--- config.mk ---
export PLATFORM = asap7
export DESIGN_NAME = noc_local_injector
export DESIGN_NICKNAME = d
export VERILOG_FILES = /design/src/rtl/noc_local_injector.sv
export SDC_FILE = /design/constraint.sdc
export NUM_CORES = 1
export LEC_CHECK = 0
export ABC_CLOCK_PERIOD_IN_PS = 260
export BUFFER_PORTS_ARGS = -buffer_cell BUFx2_ASAP7_75t_R
export CAP_MARGIN = 10
export CORE_MARGIN = 3
export CORE_UTILIZATION = 58
export CORNER = BC
export DETAILED_ROUTE_END_ITERATION = 12
export HOLD_SLACK_MARGIN = 8.0
export PLACE_DENSITY_LB_ADDON = 0.25
export SYNTH_ARGS = -nofsm -noshare
export SYNTH_HDL_FRONTEND = slang
export SYNTH_SLANG_ARGS = --single-unit
export TNS_END_PERCENT = 100
--- constraint.sdc ---
# times in ps, capacitances in fF
create_clock -name clk -period 260 [get_ports clk]
set_clock_uncertainty 20 [all_clocks]
set_input_delay 52 -clock clk [delete_from_list [all_inputs] [get_ports clk]]
set_output_delay 52 -clock clk [all_outputs]
set_load 3 [all_outputs]
--- src/rtl/noc_local_injector.sv ---
// rtl/noc_local_injector.sv - local-port transmitter: queues core packet requests and injects single-flit packets into the router
module noc_local_injector #(
    parameter int CS         = 2,
    parameter int DATA_W     = 3,
    parameter int PL         = 1 + 2 * CS + DATA_W,
    parameter int FIFO_DEPTH = 4,
    parameter int MAX_WAIT   = 15
) (
    input  logic                          clk,
    input  logic                          rst_n,
    input  logic                          req_valid,
    output logic                          req_ready,
    input  logic [CS-1:0]                 req_dest_x,
    input  logic [CS-1:0]                 req_dest_y,
    input  logic [DATA_W-1:0]             req_data,
    input  logic [CS-1:0]                 router_X,
    input  logic [CS-1:0]                 router_Y,
    input  logic                          avail_in,
    output logic [0:PL-1]                 flit_out,
    output logic [$clog2(FIFO_DEPTH):0]   fifo_count,
    output logic                          self_drop,
    output logic                          stall_timeout,
    output logic [15:0]                   sent_count
);

    localparam int PTR_W  = $clog2(FIFO_DEPTH);
    localparam int CNT_W  = PTR_W + 1;
    localparam int WAIT_W = $clog2(MAX_WAIT + 1);
    localparam logic [CNT_W-1:0]  DEPTH_C    = CNT_W'(FIFO_DEPTH);
    localparam logic [WAIT_W-1:0] MAX_WAIT_C = WAIT_W'(MAX_WAIT);
    localparam logic [WAIT_W-1:0] WAIT_ONE   = WAIT_W'(1);

    typedef enum logic [1:0] {
        IDLE  = 2'd0,
        SEND  = 2'd1,
        STALL = 2'd2
    } state_t;

    // Entry holds the flit body without the valid bit: {dest_x, dest_y, data}
    logic [PL-2:0]       mem_q [FIFO_DEPTH];
    logic [PTR_W-1:0]    wr_ptr_q, wr_ptr_d;
    logic [PTR_W-1:0]    rd_ptr_q, rd_ptr_d;
    logic [CNT_W-1:0]    count_q, count_d;
    logic [0:PL-1]       flit_q, flit_d;
    logic                self_drop_q, self_drop_d;
    logic                timeout_q, timeout_d;
    logic [15:0]         sent_q, sent_d;
    logic [WAIT_W-1:0]   wait_q, wait_d;
    state_t              state_q, state_d;

    logic empty;
    logic is_self;
    logic accept;
    logic push;
    logic pop;

    assign empty     = (count_q == '0);
    assign req_ready = (count_q < DEPTH_C);
    assign is_self   = (req_dest_x == router_X) && (req_dest_y == router_Y);
    assign accept    = req_valid && req_ready;
    assign push      = accept && !is_self;
    // Pop looks at pre-edge occupancy, so an entry pushed into an empty queue waits one edge
    assign pop       = !empty && avail_in;

    always_comb begin
        wr_ptr_d    = wr_ptr_q;
        rd_ptr_d    = rd_ptr_q;
        count_d     = count_q;
        flit_d      = '0;
        self_drop_d = accept && is_self;
        sent_d      = sent_q;

        if (push) begin
            wr_ptr_d = wr_ptr_q + PTR_W'(1);
        end
        if (pop) begin
            rd_ptr_d = rd_ptr_q + PTR_W'(1);
            flit_d   = {1'b1, mem_q[rd_ptr_q]};
            sent_d   = sent_q + 16'd1;
        end

        case ({push, pop})
            2'b10:   count_d = count_q + CNT_W'(1);
            2'b01:   count_d = count_q - CNT_W'(1);
            default: count_d = count_q;
        endcase
    end

    always_comb begin
        state_d   = state_q;
        wait_d    = '0;
        timeout_d = 1'b0;

        case (state_q)
            IDLE: begin
                if (!empty) begin
                    if (avail_in) begin
                        state_d = SEND;
                    end else begin
                        state_d   = STALL;
                        wait_d    = WAIT_ONE;
                        timeout_d = (MAX_WAIT_C == WAIT_ONE);
                    end
                end
            end
            SEND: begin
                if (empty) begin
                    state_d = IDLE;
                end else if (!avail_in) begin
                    state_d   = STALL;
                    wait_d    = WAIT_ONE;
                    timeout_d = (MAX_WAIT_C == WAIT_ONE);
                end
            end
            STALL: begin
                if (avail_in) begin
                    state_d = SEND;
                end else begin
                    // Saturate at MAX_WAIT so the timeout pulses once per stall episode
                    wait_d    = (wait_q == MAX_WAIT_C) ? wait_q : wait_q + WAIT_ONE;
                    timeout_d = (wait_q == MAX_WAIT_C - WAIT_ONE);
                end
            end
            default: begin
                state_d = IDLE;
            end
        endcase
    end

    always_ff @(posedge clk) begin
        if (push) begin
            mem_q[wr_ptr_q] <= {req_dest_x, req_dest_y, req_data};
        end
    end

    always_ff @(posedge clk or negedge rst_n) begin
        if (!rst_n) begin
            wr_ptr_q    <= '0;
            rd_ptr_q    <= '0;
            count_q     <= '0;
            flit_q      <= '0;
            self_drop_q <= 1'b0;
            timeout_q   <= 1'b0;
            sent_q      <= '0;
            wait_q      <= '0;
            state_q     <= IDLE;
        end else begin
            wr_ptr_q    <= wr_ptr_d;
            rd_ptr_q    <= rd_ptr_d;
            count_q     <= count_d;
            flit_q      <= flit_d;
            self_drop_q <= self_drop_d;
            timeout_q   <= timeout_d;
            sent_q      <= sent_d;
            wait_q      <= wait_d;
            state_q     <= state_d;
        end
    end

    assign flit_out      = flit_q;
    assign fifo_count    = count_q;
    assign self_drop     = self_drop_q;
    assign stall_timeout = timeout_q;
    assign sent_count    = sent_q;

endmodule

==> flow_summary.json <==
{
  "dr_total_vias": 3073,
  "critical_path_class": "reg2out",
  "cp.required_ps": 188,
  "cts_buffers": 9,
  "startpoint_type": "flop",
  "cp_slowest_cell": "DFFASRHQNx1",
  "yosysMostFrequentCell": "INVx1",
  "tns_ps": 0,
  "syn_to_final_growth_pct": 16.70,
  "clk_path_buf_depth": 2,
  "rsz0062_at_grt": "false",
  "root_buffer": "BUFx2",
  "post-cts-setup-buffer-count": 0,
  "wl_um": 857,
  "synth_common_cells": "61 x INVx1, 39 x DFFASRHQNx1, 29 x AND4x1, 28 x DFFHQNx1, 26 x AO21x1",
  "cp.arrival_ps": 148,
  "pre_cts_ws_ps": 22.28,
  "fill_cells": 424,
  "port_buffers": 44,
  "dpl_cell_area_um2": 52.88,
  "synth_ff_type": "DFFASRHQNx1",
  "ys_ff_latch": 67,
  "cts_tree": "built",
  "yosys.area.top_type": "DFFASRHQNx1",
  "yosysWarnings": 1,
  "synth_top_area_share": 0.3148,
  "dieArea_um2": 224.9,
  "routedWlPerCell_um": 1.760,
  "netlist_instances": 329,
  "place_congestion": 0.5286,
  "wl_m4_um": 80,
  "end_kind": "primary output",
  "fmax_ghz": 4.541,
  "holdWs_ps": 9.774,
  "async_reset_ff_frac": 0.5821,
  "post-route-drc-count": 0,
  "chipHeight_um": 15.00,
  "fin_crit_sh": 0.8470,
  "grt_max_degree": 40,
  "yosys.cell_types.count": 33,
  "p_per_area_mw_per_mm2": 33110,
  "worst_slack_ps": 39.77,
  "ant_nets": 0,
  "grt_pass1_vias": 2868,
  "crit_chain": "BUFx3, INVx1, BUFx2",
  "worst_pin_slew_ps": 125.7,
  "critical-path-max-stage-delay_ps": 47,
  "slew_viol_final": 0,
  "grt_usage": 0.04656,
  "placedCellCount": 466,
  "finalHoldViolCount": 0,
  "hpwl_um": 663.4,
  "fp.dieW_um": 15.00,
  "hold_buffers": 4,
  "clk_latency_ps": 46,
  "p_leak_nw": 28.56,
  "yosysSeqAreaShare": 0.4887,
  "vias_per_cell": 6.310,
  "pin_count": 45,
  "max_cap_viol_count": 0,
  "clkTransAtPathRegs_ps": 26,
  "stdcell_count": 487,
  "first_pass_iters": 4,
  "htree_levels": 3,
  "row_count": 32,
  "drt-m2-wl_um": 317,
  "setup_viol": 0,
  "overflow": 0,
  "syn_area_um2": 46.96,
  "cts_sinks": 67,
  "critPathMaxFanout": 5,
  "min_period_ps": 220.2,
  "diodes": 0,
  "drive_gt1_frac": 0.3121,
  "wl_m3_um": 428,
  "drt_iter0_drc": 85,
  "final_nets": 433,
  "ctsResizeCount": 0,
  "ys_top_cells_by_area": "DFFASRHQNx1 31%, DFFHQNx1 17%, AND4x1 6.3%",
  "grt_pass1_wl_mm": 1.374,
  "peakVddDrop_v": 0.006860,
  "status": "completed",
  "relSlewSlack": 0.6071,
  "core_area_um2": 77.45,
  "min-delay-path-class": "in2reg",
  "initial_core_util": 0.6064,
  "synth_area_per_cell_um2": 0.1427,
  "design_area_um2": 54.81
}
[through the flow]
step	power (mW)	utilization
after global placement	1.563	0.6828
final	1.815	0.7076
after detailed placement	1.574	0.6828
after CTS	1.826	0.7067
after floorplan	1.434	-
after global routing	1.883	0.7076
[cell usage in the layout (no fill, tap or decap)]
cell type,instances
AND2x2,10
AND3x1,7
AND4x1,29
AO21x1,26
AO22x1,1
AO32x1,1
AOI211x1,1
AOI21x1,7
BUFx2,58
BUFx24,1
BUFx3,8
DFFASRHQNx1,39
DFFHQNx1,28
INVx1,61
INVx2,1
INVx3,5
INVx5,1
NAND2x1,20
NAND3x1,5
NOR2x1,4
OA211x2,15
OA21x2,8
OAI21x1,4
OR2x2,2
OR3x1,10
OR3x4,2
OR4x1,4
OR4x2,1
OR5x1,1
OR5x2,1
TIEHIx1,39
XNOR2x1,4
XNOR2x2,15
XOR2x2,4
[critical path: cells and delay by family (launching register included)]
kind | cells | cell delay [ps]
buffers and inverters | 3 | 54
flip-flops | 1 | 47
[cells by family after synthesis]
kind of cell,Yosys count,share of synthesized area
simple gates,96,0.2009
other cells,1,0.0009314
xor+xnor,23,0.07979
buf+inv,79,0.09034
flops,67,0.4887
compound gates,63,0.1394
[final timing paths]
| kind | start | to | slack, ps | cells past startpoint |
|---|---|---|---|---|
| worst min register to register | mem_q[1][6] | mem_q[1][6] | 17 | 1 |
| min in group asynchronous | rst_n | stall_timeout | 17 | 2 |
| worst min-delay path | req_data[0] | mem_q[3][0] | 10 | 3 |
| worst max-delay path | fifo_count[0] | fifo_count[0] | 40 | 3 |
| max in group asynchronous | rst_n | fifo_count[1] | 175 | 2 |
| worst max register to register | sent_count[2] | sent_count[6] | 40 | 4 |
[sequential cells by signal (all words and copies together), names as in the netlist]
signal and count:
self_drop 1, wr_ptr_q 2, rd_ptr_q 2, flit_out 8, mem_q 28, fifo_count 3
stall_timeout 1, state_q 2, sent_count 16, wait_q 4
[layout make-up]
type                       count  area [um2]  share of cell area
tap                           64       1.866             0.03405
clock buffer                  10       1.094             0.01995
clock inverter                 6      0.4666            0.008513
multi-input combinational    182       19.73              0.3599
inverter                      62       2.726             0.04975
tie                           39       1.706             0.03113
timing repair buffer          57       4.272             0.07795
sequential                    67       22.95              0.4187
[power breakdown]
part / internal [mW] / switching (mW)
Combinational: 0.407 / 0.392
Sequential: 0.626 / 0.129
Clock: 0.111 / 0.150
[routing by layer]
metal / share of wire / track usage
M2: 0.37 / 0.09787
M3: 0.50 / 0.09332
M4: 0.093 / 0.02009
M5: 0.035 / 0.01478
M6: 0 / 0
M7: 0 / 0
Note: power is estimated with default switching activity, not from simulation.
